## src/rtl/tia_hsync_counter_pkg.sv

```systemverilog
// ============================================================================
// Module : tia_hsync_counter_pkg
// Brief  : Line-event LFSR states, counter width and LFSR step function.
// Rev    : 1.0  initial release
// ============================================================================
`default_nettype none

package tia_hsync_counter_pkg;

  localparam int LFSR_W = 6;

  localparam logic [LFSR_W-1:0] LINE_END_STATE    = 6'h0A;
  localparam logic [LFSR_W-1:0] HSYNC_SET_STATE   = 6'h0F;
  localparam logic [LFSR_W-1:0] HSYNC_RST_STATE   = 6'h3B;
  localparam logic [LFSR_W-1:0] HBLANK_RST_STATE  = 6'h0E;
  localparam logic [LFSR_W-1:0] HBLANK_LATE_STATE = 6'h3A;
  localparam logic [LFSR_W-1:0] LOCKUP_STATE      = 6'h3F;

  // All-ones never leaves itself under XNOR feedback, so it is forced back to zero.
  function automatic logic [LFSR_W-1:0] lfsr_next(input logic [LFSR_W-1:0] cur);
    logic [LFSR_W-1:0] nxt;
    nxt = {cur[LFSR_W-2:0], ~(cur[LFSR_W-1] ^ cur[LFSR_W-2])};
    if ((cur == LINE_END_STATE) || (cur == LOCKUP_STATE)) begin
      nxt = '0;
    end
    lfsr_next = nxt;
  endfunction

endpackage

`default_nettype wire

```

## src/rtl/tia_hsync_counter_phase.sv

```systemverilog
// ============================================================================
// Module : tia_hsync_counter_phase
// Brief  : 2-bit colour-clock phase counter with step-advance enable.
// Rev    : 1.0  initial release
// ============================================================================
`default_nettype none

module tia_hsync_counter_phase (
  input  logic       clock_i,
  input  logic       reset_i,
  input  logic       rsync_i,
  output logic [1:0] phase_o,
  output logic       adv_o
);

  logic [1:0] phase_q;
  logic [1:0] phase_d;

  always_comb begin
    phase_d = phase_q + 2'd1;
    if (rsync_i) begin
      phase_d = 2'd0;
    end
  end

  always_ff @(posedge clock_i) begin
    if (reset_i) begin
      phase_q <= 2'd0;
    end else begin
      phase_q <= phase_d;
    end
  end

  assign phase_o = phase_q;
  assign adv_o   = (phase_q == 2'd3);

endmodule

`default_nettype wire

```

## src/rtl/tia_hsync_counter.sv

```systemverilog
// ============================================================================
// Module : tia_hsync_counter
// Brief  : TIA horizontal sync LFSR counter with registered active-low
//          HSYNC/HBLANK set/reset strobes. TIA_HMOVE_LATE_BLANK_EN adds the
//          hmove_late_i late-HBLANK selection.
// Rev    : 1.0  initial release
// ============================================================================
`default_nettype none

module tia_hsync_counter
  import tia_hsync_counter_pkg::*;
(
  input  logic              clock_i,
  input  logic              reset_i,
  input  logic              rsync_i,
`ifdef TIA_HMOVE_LATE_BLANK_EN
  input  logic              hmove_late_i,
`endif
  output logic [LFSR_W-1:0] count_o,
  output logic [1:0]        phase_o,
  output logic              shb_n_o,
  output logic              shs_n_o,
  output logic              rhs_n_o,
  output logic              rhb_n_o,
  output logic              line_end_o
);

  logic              adv;
  logic [LFSR_W-1:0] count_q;
  logic [LFSR_W-1:0] count_d;
  logic [LFSR_W-1:0] rhb_state;
  logic              wrap_d;
  logic              wrap_q;
  logic              shb_n_q;
  logic              shs_n_q;
  logic              rhs_n_q;
  logic              rhb_n_q;
  logic              line_end_q;

  tia_hsync_counter_phase u_phase (
    .clock_i (clock_i),
    .reset_i (reset_i),
    .rsync_i (rsync_i),
    .phase_o (phase_o),
    .adv_o   (adv)
  );

`ifdef TIA_HMOVE_LATE_BLANK_EN
  assign rhb_state = hmove_late_i ? HBLANK_LATE_STATE : HBLANK_RST_STATE;
`else
  assign rhb_state = HBLANK_RST_STATE;
`endif

  always_comb begin
    count_d = count_q;
    wrap_d  = 1'b0;
    if (rsync_i) begin
      count_d = '0;
    end else if (adv) begin
      count_d = lfsr_next(count_q);
      wrap_d  = (count_q == LINE_END_STATE);
    end
  end

  // Strobes decode the pre-edge count, so they trail count by one clock.
  always_ff @(posedge clock_i) begin
    if (reset_i) begin
      count_q    <= '0;
      wrap_q     <= 1'b0;
      shb_n_q    <= 1'b1;
      shs_n_q    <= 1'b1;
      rhs_n_q    <= 1'b1;
      rhb_n_q    <= 1'b1;
      line_end_q <= 1'b0;
    end else begin
      count_q    <= count_d;
      wrap_q     <= wrap_d;
      shb_n_q    <= ~(count_q == '0);
      shs_n_q    <= ~(count_q == HSYNC_SET_STATE);
      rhs_n_q    <= ~(count_q == HSYNC_RST_STATE);
      rhb_n_q    <= ~(count_q == rhb_state);
      line_end_q <= wrap_q;
    end
  end

  assign count_o    = count_q;
  assign shb_n_o    = shb_n_q;
  assign shs_n_o    = shs_n_q;
  assign rhs_n_o    = rhs_n_q;
  assign rhb_n_o    = rhb_n_q;
  assign line_end_o = line_end_q;

endmodule

`default_nettype wire

```

## config.mk

```make
export PLATFORM = asap7
export DESIGN_NAME = tia_hsync_counter
export DESIGN_NICKNAME = d
export VERILOG_FILES = /design/src/rtl/tia_hsync_counter_pkg.sv /design/src/rtl/tia_hsync_counter_phase.sv /design/src/rtl/tia_hsync_counter.sv
export SDC_FILE = /design/constraint.sdc
export NUM_CORES = 1
export LEC_CHECK = 0
export BUFFER_PORTS_ARGS = -buffer_cell BUFx2_ASAP7_75t_R
export CAP_MARGIN = 20
export CORE_UTILIZATION = 50
export CORNER = TC
export CTS_CLUSTER_DIAMETER = 40
export CTS_CLUSTER_SIZE = 30
export DETAILED_ROUTE_END_ITERATION = 10
export HOLD_SLACK_MARGIN = 5.0
export PLACE_DENSITY = 0.85
export SLEW_MARGIN = 10
export SYNTH_ARGS = -nofsm -noshare
export SYNTH_HDL_FRONTEND = slang
export SYNTH_SLANG_ARGS = --single-unit
```

## constraint.sdc

```tcl
# times in ps, capacitances in fF
create_clock -name clock_i -period 233 [get_ports clock_i]
set_clock_uncertainty 20 [all_clocks]
set_input_delay 23.3 -clock clock_i [delete_from_list [all_inputs] [get_ports clock_i]]
set_output_delay 23.3 -clock clock_i [all_outputs]
set_load 10 [all_outputs]
```

## asap7_excerpts/config.mk

```make
# From asap7/config.mk (excerpt)
# A value set with ?= is a default, which the design's own settings replace.
export DONT_USE_CELLS          = *x1p*_ASAP7* *xp*_ASAP7*
export DONT_USE_CELLS          += SDF* ICG*
export IO_PLACER_H             ?= M4
export IO_PLACER_V             ?= M5
export MIN_ROUTING_LAYER       ?= M2
export MIN_CLK_ROUTING_LAYER   ?= M4
export MAX_ROUTING_LAYER       ?= M7
```

## asap7_excerpts/tech.lef

```lef
# From asap7/lef/asap7_tech_1x_201209.lef (excerpt)
LAYER M1
  TYPE ROUTING ;
  DIRECTION VERTICAL ;
  PITCH 0.036 ;
  WIDTH 0.018 ;
END M1
LAYER M2
  TYPE ROUTING ;
  DIRECTION HORIZONTAL ;
  WIDTH 0.018 ;
  PITCH 0.045 0.036 ;
END M2
LAYER M3
  TYPE ROUTING ;
  DIRECTION VERTICAL ;
  PITCH 0.036 ;
  WIDTH 0.018 ;
END M3
LAYER M4
  TYPE ROUTING ;
  DIRECTION HORIZONTAL ;
  PITCH 0.048 ;
  WIDTH 0.024 ;
END M4
LAYER M5
  TYPE ROUTING ;
  DIRECTION VERTICAL ;
  PITCH 0.048 ;
  WIDTH 0.024 ;
END M5
LAYER M6
  TYPE ROUTING ;
  DIRECTION HORIZONTAL ;
  PITCH 0.064 ;
  WIDTH 0.032 ;
END M6
LAYER M7
  TYPE ROUTING ;
  DIRECTION VERTICAL ;
  PITCH 0.064 ;
  WIDTH 0.032 ;
  TYPE ROUTING ;
  DIRECTION VERTICAL ;
END M7
# From asap7/lef/asap7sc7p5t_28_R_1x_220121a.lef (excerpt)
SITE asap7sc7p5t
  CLASS CORE ;
  SIZE 0.054 BY 0.270 ;
END asap7sc7p5t
```

## asap7_excerpts/setRC.tcl

```tcl
# From asap7/setRC.tcl (excerpt)
# kohm/um and fF/um, for estimates until the routed wires are extracted.
set_layer_rc -layer M2 -resistance 4.62311E-02 -capacitance 1.84542E-01
set_layer_rc -layer M3 -resistance 3.63251E-02 -capacitance 1.53955E-01
set_layer_rc -layer M4 -resistance 2.03083E-02 -capacitance 1.89434E-01
set_layer_rc -layer M5 -resistance 1.93005E-02 -capacitance 1.71593E-01
set_layer_rc -layer M6 -resistance 1.18619E-02 -capacitance 1.76146E-01
set_layer_rc -layer M7 -resistance 1.25311E-02 -capacitance 1.47030E-01
set_wire_rc -signal -resistance 3.23151E-02 -capacitance 1.73323E-01
set_wire_rc -clock -resistance 5.13971E-02 -capacitance 1.44549E-01
```

## asap7_excerpts/cells.lib

```liberty
/* Excerpt of the cell library that the flow read, with its values unchanged. Cells: for some kinds
   of gate, the type with the most total area after synthesis of run 1. It also covers part of the
   worst setup path after layout of run 1. Some of that path's arcs have their delay table, in full.
   All files have the units and conditions of the first. Everything else is left out. */
/* asap7/lib/NLDM/asap7sc7p5t_INVBUF_RVT_TT_nldm_220122.lib.gz */
library (asap7sc7p5t_INVBUF_RVT_TT_nldm_211120) {
  delay_model : table_lookup;
  capacitive_load_unit (1,ff);
  leakage_power_unit : "1pW";
  time_unit : "1ps";
  voltage_unit : "1V";
  nom_temperature : 25;
  nom_voltage : 0.7;
  operating_conditions (PVT_0P7V_25C) {
    process : 1;
    temperature : 25;
    voltage : 0.7;
  }
  lu_table_template (delay_template_7x7_x1) {
    variable_1 : input_net_transition;
    variable_2 : total_output_net_capacitance;
  }
  cell (BUFx3_ASAP7_75t_R) {
    area : 0.08748;
    pin (Y) {
      direction : output;
      function : "A";
      timing () {
        related_pin : "A";
        timing_sense : positive_unate;
        timing_type : combinational;
        cell_fall (delay_template_7x7_x1) {
          index_1 ("5, 10, 20, 40, 80, 160, 320");
          index_2 ("1.44, 2.88, 5.76, 11.52, 23.04, 46.08, 92.16");
          values ( \
            "16.6395, 18.8667, 22.6254, 29.2754, 41.9648, 67.0208, 116.975", \
            "18.3329, 20.5664, 24.3236, 30.9962, 43.6936, 68.7655, 118.733", \
            "22.0225, 24.2364, 27.9728, 34.4761, 47.1618, 72.2073, 122.171", \
            "28.2286, 30.5576, 34.4179, 41.1153, 53.6814, 78.6843, 128.637", \
            "36.802, 39.3076, 43.3931, 50.3196, 63.009, 88.0221, 137.98", \
            "48.5232, 51.374, 55.7983, 62.9923, 75.8811, 100.929, 150.946", \
            "64.3952, 67.6884, 72.6856, 80.5673, 93.6845, 118.575, 168.232" \
          );
        }
      }
    }
    pin (A) {
      direction : input;
      capacitance : 0.62959;
      rise_capacitance : 0.62959;
      fall_capacitance : 0.629566;
    }
  }
  cell (BUFx6f_ASAP7_75t_R) {
    area : 0.1458;
    leakage_power () {
      value : 409.272;
    }
    pin (Y) {
      direction : output;
      function : "A";
    }
    pin (A) {
      direction : input;
      capacitance : 1.20287;
      rise_capacitance : 1.20169;
      fall_capacitance : 1.20287;
    }
  }
  cell (INVx1_ASAP7_75t_R) {
    area : 0.04374;
    leakage_power () {
      value : 51.1588;
    }
    pin (Y) {
      direction : output;
      function : "!A";
      timing () {
        related_pin : "A";
        timing_sense : negative_unate;
        timing_type : combinational;
        cell_rise (delay_template_7x7_x1) {
          index_1 ("5, 10, 20, 40, 80, 160, 320");
          index_2 ("0.72, 1.44, 2.88, 5.76, 11.52, 23.04, 46.08");
          values ( \
            "6.90715, 9.84125, 15.5755, 26.9756, 49.6911, 95.0852, 185.841", \
            "8.69936, 11.6159, 17.3129, 28.738, 51.4415, 96.774, 187.526", \
            "11.5932, 15.2686, 21.1646, 32.4575, 55.0418, 100.506, 191.151", \
            "15.6899, 20.6986, 28.2361, 39.9619, 62.513, 107.798, 198.791", \
            "21.0838, 28.1233, 38.7407, 54.3196, 77.9532, 123.03, 213.516", \
            "28.5652, 38.3047, 53.061, 74.7708, 106.1, 154.007, 243.749", \
            "38.8422, 52.0426, 72.259, 102.852, 146.785, 210.057, 305.864" \
          );
        }
      }
    }
    pin (A) {
      direction : input;
      capacitance : 0.619928;
      rise_capacitance : 0.619928;
      fall_capacitance : 0.619647;
    }
  }
}
/* asap7/lib/NLDM/asap7sc7p5t_OA_RVT_TT_nldm_211120.lib.gz */
library (asap7sc7p5t_OA_RVT_TT_nldm_211120) {
  cell (OAI22x1_ASAP7_75t_R) {
    area : 0.1458;
    leakage_power () {
      value : 175.944;
    }
    pin (Y) {
      direction : output;
      function : "(!A1 * !A2) + (!B1 * !B2)";
    }
    pin (A1) {
      direction : input;
      capacitance : 1.07027;
      rise_capacitance : 1.05422;
      fall_capacitance : 1.07027;
    }
    pin (A2) {
      direction : input;
      capacitance : 1.2082;
      rise_capacitance : 1.2082;
      fall_capacitance : 1.20629;
    }
    pin (B1) {
      direction : input;
      capacitance : 0.978748;
      rise_capacitance : 0.977069;
      fall_capacitance : 0.978748;
    }
    pin (B2) {
      direction : input;
      capacitance : 1.12179;
      rise_capacitance : 1.12179;
      fall_capacitance : 1.1063;
    }
  }
}
/* asap7/lib/NLDM/asap7sc7p5t_SEQ_RVT_TT_nldm_220123.lib */
library (asap7sc7p5t_SEQ_RVT_TT_nldm_220123) {
  lu_table_template (delay_template_7x7) {
    variable_1 : input_net_transition;
    variable_2 : total_output_net_capacitance;
  }
  cell (DFFHQNx1_ASAP7_75t_R) {
    area : 0.2916;
    leakage_power () {
      value : 229.737;
    }
    pin (QN) {
      direction : output;
      function : "IQN";
      timing () {
        related_pin : "CLK";
        timing_sense : non_unate;
        timing_type : rising_edge;
        cell_fall (delay_template_7x7) {
          index_1 ("5, 10, 20, 40, 80, 160, 320");
          index_2 ("0.72, 1.44, 2.88, 5.76, 11.52, 23.04, 46.08");
          values ( \
            "45.3965, 50.6291, 58.9449, 71.3712, 92.0028, 130.155, 205.035", \
            "47.1353, 52.3665, 60.6831, 73.1098, 93.7363, 131.906, 206.78", \
            "50.4067, 55.6394, 63.9543, 76.3841, 97.0178, 135.181, 210.049", \
            "56.0443, 61.2689, 69.5821, 82.014, 102.663, 140.816, 215.688", \
            "63.7522, 69.0054, 77.3232, 89.7627, 110.403, 148.556, 223.446", \
            "74.2208, 79.4393, 87.7537, 100.194, 120.85, 159.017, 233.905", \
            "88.24, 93.4425, 101.744, 114.199, 134.848, 173.039, 247.907" \
          );
        }
      }
    }
    pin (CLK) {
      direction : input;
      capacitance : 0.474736;
      rise_capacitance : 0.474467;
      fall_capacitance : 0.474736;
    }
    pin (D) {
      direction : input;
      capacitance : 0.558822;
      rise_capacitance : 0.558822;
      fall_capacitance : 0.555706;
    }
    ff (IQN,IQNN) {
      clocked_on : "CLK";
      next_state : "!D";
    }
  }
}
```

---- The excerpt's cells in the synthesized netlist of run 1 ----
instances and area
  library cell      count  area (um2)
  DFFHQNx1          14     4.082
  OAI22x1           5      0.729
  INVx1             14     0.612
  BUFx6f            3      0.437
  other types (16)  25     2.581
  total             61     8.442

---- Worst setup path after layout of run 1, arc by arc ----
Loads are pin plus wire capacitance. Wire resistance can move a delay away from a plain table lookup.
start of the path
  kind .................................... flip-flop to output port
  launch clock arrival .................... 40.7 ps
arc by arc
  library cell  pins     transitions  input wire delay (ps)  input slew (ps)  fanout  load capacitance (fF)  cell delay (ps)
  DFFHQNx1      CLK->QN  rise->fall   0.0                    23.5             3       2.73                   64.0
  BUFx3         A->Y     fall->fall   0.1                    34.3             4       4.20                   30.4
  INVx1         A->Y     fall->rise   0.2                    15.3             1       0.55                   9.4
  BUFx2         A->Y     rise->rise   0.0                    9.7              1       10.15                  36.4
end of the path
  data arrival time ....................... 182.3 ps
  required time ........................... 189.7 ps
  path slack .............................. 7.4 ps

==> results.py, run 1 <==
metrics = {
    "power_and_ir_drop": {
        "p_leak_nw": 9.57,
        "peakVddDrop_uv": 2690,
        "pwr-share-clk": 0.297,
        "powerDensity_mw_per_mm2": 10900,
        "p_switching_mw": 0.0272,
        "p_sw_frac": 0.237,
        "power_frac_comb": 0.079,
        "power_mw": 0.115,
        "p_seq_frac": 0.624,
        "p_int_mw": 0.0877,
    },
    "floorplan": {
        "io_pins": 16,
        "dieArea_um2": 37.3,
        "rows": 14,
        "die_h_um": 6.11,
        "start_util": 0.551,
        "coreArea_um2": 15.3,
        "dieWidth_um": 6.11,
    },
    "timing": {
        "relSlewSlack": 0.796,
        "tns_ps": 0,
        "setup_viol": 0,
        "period_needed_ps": 226,
        "worst_pin_slew_ps": 65.2,
        "holdWs_ps": 9.35,
        "grt_setup_unrepaired": "no",
        "hold_viol": 0,
        "fmax_ghz": 4.43,
        "min_period_over_period": 0.968,
        "slew_violations": 0,
    },
    "worst_setup_path": {
        "startpoint": "count_o[5]",
        "path_buf_inv": 3,
        "r2r-end": "count_o[2]",
        "critical_path.slowest_cell": "DFFHQNx1",
        "rrSetupSlack_ps": 21,
        "crit_chain": "BUFx3 -> INVx1 -> BUFx2",
        "required_ps": 190,
        "worst-path-stages": 3,
        "worstPathMaxFanout": 4,
        "worstSetupPathType": "reg -> out",
        "worst-r2r-cell-count": 5,
        "cp.arrival_ps": 182,
        "endpoint": "count_o[5]",
        "worst_path_largest_cell_delay_ps": 64,
        "r2r-start": "count_o[4]",
        "endpoint_kind": "output pin",
        "critical_path.startpoint_type": "flip-flop",
        "cp_top_family": "buffers and inverters",
    },
    "clock_network": {
        "cts_resized": 0,
        "path_clk_slew_ps": 24,
        "cts.sinks": 14,
        "clk_latency_ps": 41,
        "numCtsBuffers": 3,
        "htreeDepth": 1,
        "cts_root_buf": "BUFx2",
        "tritoncts": "built",
        "clockBufferDepth": 2,
    },
    "logic_synthesis": {
        "ys_seq_area_frac": 0.484,
        "netlist_area_um2": 8.44,
        "ys_seq_elements": 14,
        "synth_fp_nets": 64,
        "avgSynthCellArea_um2": 0.138,
        "synthCells": 61,
        "synth.distinct_cells": 20,
        "yosysWarningCount": 1,
    },
    "global_route": {
        "grt_first_pass_wirelength_um": 228,
        "grt_max_degree": 8,
        "grt_use_total": 0.0517,
        "grt_pass1_vias": 553,
        "grt-ovfl-total": 0,
    },
    "drt": {
        "drtIter0Drc": 0,
        "wl_um": 135,
        "via_per_inst": 5.29,
        "ant_nets": 0,
        "drc": 0,
        "post_drt_wl_per_cell_um": 1.23,
        "first_pass_iters": 1,
        "vias": 582,
    },
    "placement": {
        "dp_cells": 103,
        "gp_congestion": 0.494,
        "dp_hpwl_um": 107,
        "io_buffers": 15,
    },
    "outcome": {
        "status": "completed",
    },
    "layout": {
        "layoutNonFillerInstCount": 110,
        "area_delta_synth_final_pct": 25.4,
        "regArea_um2": 4.08,
        "multi_input_area_um2": 3.13,
        "fin_util": 0.691,
        "fin_nets": 87,
        "num_antenna_cells": 0,
        "drive_gt1_frac": 0.427,
        "fillCellCount": 85,
    },
    "flow_run": {
        "cap_viol_max_count": 0,
    },
    "worst_hold_path": {
        "hold_path.class": "in -> reg",
    },
}
==> synthesized netlist by cell type, drive strengths merged <==
master  instances  share of area
AND4            2          0.028
AND2            2          0.021
INV            15          0.079
AO32            1          0.014
OA21            2          0.024
OR3             2          0.021
NOR2            4          0.041
BUF             4          0.066
OAI21           1          0.014
XOR2            1          0.019
OAI22           5          0.086
AOI21           1          0.014
OR2             1          0.010
NOR3            1          0.019
DFFHQN         14           0.48
OR5             2          0.028
NAND2           2          0.021
AND3            1          0.012
==> power by group through the flow <==
stage	clock (mW)	sequential (mW)	combinational [mW]
after floorplan	0	0.0747	0.00594
after CTS	0.0343	0.0718	0.00904
final	0.0341	0.0718	0.00906
after global routing	0.0360	0.0718	0.00942
after global placement	0	0.0747	0.00811
after detailed placement	0	0.0747	0.00818
==> tightest hold or removal path, cell delays in order <==
cell and delay [ps]:
BUFx2 14, BUFx2 18, NOR2x1 11, AND2x2 20
==> cells by family (layout without fill, tap and decap cells) <==
kind of cell | after synthesis | count (layout) | synth area share
xor+xnor | 1 | 1 | 0.0190
simple gates | 17 | 17 | 0.200
flops | 14 | 14 | 0.484
buf+inv | 19 | 40 | 0.145
compound gates | 10 | 10 | 0.152
==> flip-flops by register name, summed over array words and instances (netlist names) <==
register	cells
u_phase.phase_o	2
shs_n_o	1
wrap_q	1
line_end_o	1
rhs_n_o	1
shb_n_o	1
count_o	6
rhb_n_o	1
==> per-layer routing <==
layer  share of wire  routed length, um  track usage
M5             0.074                 10       0.0400
M6                 0                  0            0
M2              0.38                 51       0.0953
M4             0.081                 11       0.0224
M3              0.46                 62       0.0980
M7                 0                  0            0
==> worst min path at each step <==
stage | from | to | slack [ps] | cells after the start
after floorplan | reset_i | line_end_o | -1 | 1
after global placement | reset_i | line_end_o | 27 | 2
after detailed placement | reset_i | line_end_o | 27 | 2
after CTS | rsync_i | u_phase.phase_o[0] | 7 | 4
after global routing | rsync_i | u_phase.phase_o[0] | 11 | 4
final | rsync_i | u_phase.phase_o[0] | 9 | 4
==> cell usage in the layout, fill, tap and decap left out <==
master,synthesis,layout
DFFHQNx1,14,14
AND2x2,2,2
XOR2x2,1,1
BUFx2,0,21
NOR3x1,1,1
OR3x1,2,2
AND3x2,1,1
INVx1,14,14
OAI22x1,5,5
AOI21x1,1,1
BUFx3,0,4
OA21x2,2,2
NOR2x1,4,4
AND4x2,2,2
OR5x1,2,2
AO32x1,1,1
OR2x2,1,1
OAI21x1,1,1
INVx2,1,1
NAND2x1,2,2
==> area by class of cell <==
class                      instances  area share
sequential                        14       0.386
timing repair buffer              22       0.157
tap                               28      0.0771
inverter                          15      0.0634
multi-input combinational         28       0.296
clock buffer                       3      0.0207
==> through the flow <==
| step | cell area, um^2 | setup slack, ps |
|---|---|---|
| 2_1_floorplan | 8.44 | 26.2 |
| 3_3_place_gp | 10.1 | 27.6 |
| 3_5_place_dp | 10.1 | 24.4 |
| 4_1_cts | 10.5 | 3.92 |
| 5_1_grt | 10.6 | 1.19 |
| 6_report | 10.6 | 7.36 |
==> repair_timing <==
action / 4_1_cts / 5_1_grt
setup buffers: 0 / 1
hold endpoints to repair: 3 / 0
hold buffers: 3 / 0
setup endpoints to repair: 0 / 1
Power figures use the tool's default switching activity.
==> inputs of run 2 (changes only) <==
==> constraint.sdc (replaced) <==
# times in ps, capacitances in fF
create_clock -name clock_i -period 233 [get_ports clock_i]
set_clock_uncertainty 20 [all_clocks]
set_input_delay 0 -clock clock_i [delete_from_list [all_inputs] [get_ports clock_i]]
set_output_delay 0 -clock clock_i [all_outputs]
set_load 10 [all_outputs]
==> results.py, run 2 (synthesized netlist as in run 1, its figures left out) <==
metrics = {
    "timing": {
        "slew_violations": 0,
        "setup_viol": 0,
        "worst_pin_slew_ps": 65.4,
        "min_period_over_period": 0.912,
        "hold_viol": 0,
        "relSlewSlack": 0.796,
        "fmax_ghz": 4.71,
        "period_needed_ps": 212,
        "grt_setup_unrepaired": "no",
        "tns_ps": 0,
    },
    "power_and_ir_drop": {
        "power_frac_comb": 0.086,
        "pwr-share-clk": 0.293,
        "p_int_mw": 0.0884,
        "power_mw": 0.116,
        "p_switching_mw": 0.0272,
        "p_sw_frac": 0.235,
        "p_leak_nw": 9.72,
        "powerDensity_mw_per_mm2": 10700,
        "peakVddDrop_uv": 2700,
        "p_seq_frac": 0.621,
    },
    "layout": {
        "drive_gt1_frac": 0.447,
        "num_antenna_cells": 0,
        "final_common_cell": "BUFx2",
        "fillCellCount": 87,
        "area_delta_synth_final_pct": 27.8,
        "fin_util": 0.705,
        "fin_nets": 90,
        "multi_input_area_um2": 3.13,
        "design_area_um2": 10.8,
        "regArea_um2": 4.08,
        "largest_register_ffs": 6,
        "final_cell_mix": "25 x BUFx2, 14 x INVx1, 14 x DFFHQNx1",
    },
    "floorplan": {
        "rows": 14,
        "start_util": 0.551,
        "dieWidth_um": 6.11,
        "die_h_um": 6.11,
        "io_pins": 16,
        "dieArea_um2": 37.3,
        "coreArea_um2": 15.3,
    },
    "worst_setup_path": {
        "worstPathMaxFanout": 5,
        "required_ps": 250,
        "cp_top_family": "flip-flops",
        "crit_chain": "AND4x2 -> AOI21x1 -> OAI21x1 -> OAI22x1",
        "path_buf_inv": 0,
        "r2r-end": "count_o[4]",
        "rrSetupSlack_ps": 21,
        "worstSetupPathType": "reg -> reg",
        "critical_path.startpoint_type": "flip-flop",
        "critical_path.slowest_cell": "DFFHQNx1",
        "r2r-start": "count_o[2]",
        "worst_path_largest_cell_delay_ps": 72,
        "worst-r2r-cell-count": 4,
        "endpoint_kind": "flip-flop",
        "cp.arrival_ps": 230,
    },
    "drt": {
        "post_drt_wl_per_cell_um": 1.19,
        "drtIter0Drc": 0,
        "vias": 577,
        "wl_um": 135,
        "via_per_inst": 5.11,
        "ant_nets": 0,
        "first_pass_iters": 1,
        "drc": 0,
    },
    "global_route": {
        "grt-ovfl-total": 0,
        "grt_max_degree": 8,
        "grt_pass1_vias": 576,
        "grt_use_total": 0.0540,
        "grt_first_pass_wirelength_um": 238,
    },
    "outcome": {
        "status": "completed",
    },
    "placement": {
        "io_buffers": 15,
        "dpl_cell_area_um2": 10.1,
        "dp_hpwl_um": 107,
        "gp_congestion": 0.494,
    },
    "worst_hold_path": {
        "hold_depth": 5,
        "hold_start": "rsync_i",
        "hold_path.class": "in -> reg",
        "hold_end": "count_o[0]",
    },
    "clock_network": {
        "cts_resized": 0,
        "cts_root_buf": "BUFx2",
        "path_clk_slew_ps": 23,
        "htreeDepth": 1,
        "cts.sinks": 14,
        "cts_setup_buffers": 0,
        "numCtsBuffers": 3,
        "ctsHoldBuffers": 7,
        "clockBufferDepth": 2,
        "tritoncts": "built",
        "clk_latency_ps": 41,
    },
    "flow_run": {
        "cap_viol_max_count": 0,
    },
}
## run 2: cell types whose count changed in the layout (fill, tap and decap cells not counted), sizes merged
cell	before	now
BUF	25	28
## run 2: through the flow
stage | hold WS, ps | worst slack, ps | cells
after floorplan | -24.5 | 26.2 | 61
after global placement | 3.86 | 27.6 | 103
after detailed placement | 4.01 | 24.4 | 103
after CTS | 12.9 | 20.9 | 113
after global routing | 17.3 | 14.1 | 113
final | 15.5 | 20.6 | 113
## run 2: power groups by stage
stage | registers, mW | logic, mW | clock network (mW)
final | 0.0718 | 0.00992 | 0.0339
after global routing | 0.0718 | 0.0104 | 0.0360
after CTS | 0.0718 | 0.00990 | 0.0343
after detailed placement | 0.0747 | 0.00818 | 0
after global placement | 0.0747 | 0.00811 | 0
after floorplan | 0.0747 | 0.00594 | 0
## run 2: cell type report
type | instances | area share
inverters | 15 | 0.0622
well taps | 28 | 0.0757
flip-flops and latches | 14 | 0.378
multi-input cells | 28 | 0.291
clock buffers | 3 | 0.0203
repair buffers | 25 | 0.173
## run 2: worst max-delay path by stage
stage                     startpoint          to  slack (ps)  cells past startpoint
after floorplan           count_o[2]  count_o[0]          26                      4
after CTS                 count_o[2]  count_o[5]          21                      4
after global routing      count_o[2]  count_o[2]          14                      4
after global placement    count_o[2]  count_o[4]          28                      4
final                     count_o[2]  count_o[4]          21                      4
after detailed placement  count_o[2]  count_o[5]          24                      4
## run 2: worst reg2reg max path, delay by kind of cell (launching register included)
kind            cells  stage delay (ps)
flops               1               72
simple gates        1               46
compound gates      3               71
## run 2: per-layer routing
metal	vias to the layer above	share of wire	wire [um]	GRT usage
M1	244	-	-	-
M2	294	0.37	50	0.101
M3	28	0.44	60	0.103
M4	11	0.10	14	0.0224
M5	0	0.074	10	0.0400
M6	0	0	0	0
M7	-	0	0	0
==> inputs of run 3 (changes only) <==
Settings changed: MAX_ROUTING_LAYER set to M5.
==> results.py, run 3 (synthesized netlist as in run 1, its figures left out) <==
metrics = {
    "worst_setup_path": {
        "r2r-end": "count_o[5]",
        "critical_path.slowest_cell": "DFFHQNx1",
        "r2r-start": "count_o[0]",
        "worstPathMaxFanout": 5,
        "worst_path_largest_cell_delay_ps": 71,
        "critical_path.startpoint_type": "flip-flop",
        "cp.arrival_ps": 236,
        "endpoint_kind": "flip-flop",
        "worstSetupPathType": "reg -> reg",
        "required_ps": 252,
        "worst-r2r-cell-count": 4,
        "endpoint": "count_o[5]",
        "crit_chain": "AND4x2 -> AOI21x1 -> OAI21x1 -> OAI22x1",
        "startpoint": "count_o[0]",
        "rrSetupSlack_ps": 16,
    },
    "layout": {
        "layoutNonFillerInstCount": 114,
        "multi_input_area_um2": 3.13,
        "largest_register_ffs": 6,
        "area_delta_synth_final_pct": 29.2,
        "regArea_um2": 4.08,
        "design_area_um2": 10.9,
        "fillCellCount": 81,
        "fin_nets": 90,
        "final_cell_mix": "25 x BUFx2, 14 x INVx1, 14 x DFFHQNx1",
        "final_common_cell": "BUFx2",
        "num_antenna_cells": 0,
        "drive_gt1_frac": 0.453,
    },
    "drt": {
        "first_pass_iters": 1,
        "ant_nets": 0,
        "m4_length_um": 13,
        "m3WireLength_um": 65,
        "post_drt_wl_per_cell_um": 1.23,
        "wl_um": 140,
        "drtIter0Drc": 0,
        "via_per_inst": 5.08,
        "vias": 579,
        "drc": 0,
        "m2_length_um": 54,
    },
    "placement": {
        "dpl_cell_area_um2": 10.1,
        "dp_hpwl_um": 101,
        "dp_cells": 103,
        "gp_congestion": 0.507,
        "io_buffers": 15,
    },
    "floorplan": {
        "start_util": 0.551,
        "io_pins": 16,
        "die_h_um": 6.11,
        "rows": 14,
        "dieWidth_um": 6.11,
        "dieArea_um2": 37.3,
        "coreArea_um2": 15.3,
    },
    "clock_network": {
        "cts_setup_buffers": 0,
        "cts_root_buf": "BUFx2",
        "cts_resized": 0,
        "numCtsBuffers": 3,
        "clockBufferDepth": 2,
        "clk_latency_ps": 42,
        "path_clk_slew_ps": 26,
        "tritoncts": "built",
        "htreeDepth": 1,
        "ctsHoldBuffers": 7,
        "cts.sinks": 14,
    },
    "worst_hold_path": {
        "hold_path.class": "in -> reg",
    },
    "timing": {
        "hold_viol": 0,
        "grt_setup_unrepaired": "no",
        "fmax_ghz": 4.60,
        "tns_ps": 0,
        "period_needed_ps": 217,
        "setup_viol": 0,
        "min_period_over_period": 0.933,
        "slew_violations": 0,
        "worst_pin_slew_ps": 70.1,
        "relSlewSlack": 0.781,
    },
    "global_route": {
        "grt_use_total": 0.0660,
        "grt_first_pass_wirelength_um": 231,
        "grt_max_degree": 9,
        "grt_pass1_vias": 538,
        "grt-ovfl-total": 0,
    },
    "power_and_ir_drop": {
        "p_leak_nw": 9.85,
        "powerDensity_mw_per_mm2": 11500,
        "peakVddDrop_uv": 2340,
    },
    "flow_run": {
        "cap_viol_max_count": 0,
    },
    "outcome": {
        "status": "completed",
    },
}
## run 3: worst max-delay path: cells and delay by family, from the launching register on
kind / cells / cell delay, ps
and+or+nand+nor: 1 / 47
AOI/OAI and AO/OA: 3 / 74
DFF: 1 / 71
## run 3: layout make-up
type	count	area share
clock buffer	4	0.0307
inverter	15	0.0615
multi-input combinational	28	0.287
sequential	14	0.374
tap	28	0.0749
timing repair buffer	25	0.171
## run 3: per-layer routing
layer / track usage / share of wire / vias to the layer above
M3: 0.0935 / 0.46 / 23
M4: 0.0283 / 0.093 / 9
M1: - / - / 244
M6: - / 0 / 0
M2: 0.103 / 0.39 / 303
M5: 0.0255 / 0.050 / 0
M7: - / 0 / -
## run 3: worst min-delay path by stage
stage / start / slack (ps) / endpoint / depth (start not counted)
finish: rsync_i / 12 / u_phase.phase_o[1] / 6
global route: rsync_i / 15 / u_phase.phase_o[1] / 6
CTS: rsync_i / 11 / u_phase.phase_o[1] / 6
detailed placement: reset_i / 4 / line_end_o / 2
global placement: reset_i / 4 / line_end_o / 2
floorplan: reset_i / -25 / line_end_o / 1
## run 3: through the flow
step | worst slack (ps) | hold WS, ps | power (mW) | util
floorplan | 26.2 | -24.5 | 0.0806 | -
global placement | 27.6 | 3.89 | 0.0828 | 0.657
detailed placement | 23.9 | 3.86 | 0.0829 | 0.657
CTS | 20.2 | 11.2 | 0.125 | 0.712
global route | 9.92 | 15.2 | 0.128 | 0.712
finish | 15.6 | 11.7 | 0.126 | 0.712
## run 3: where the power goes
part | switching (mW) | total (mW) | internal [mW]
sequential | 0.000591 | 0.0717 | 0.0711
clock | 0.0232 | 0.0442 | 0.0211
combinational | 0.00604 | 0.00991 | 0.00386
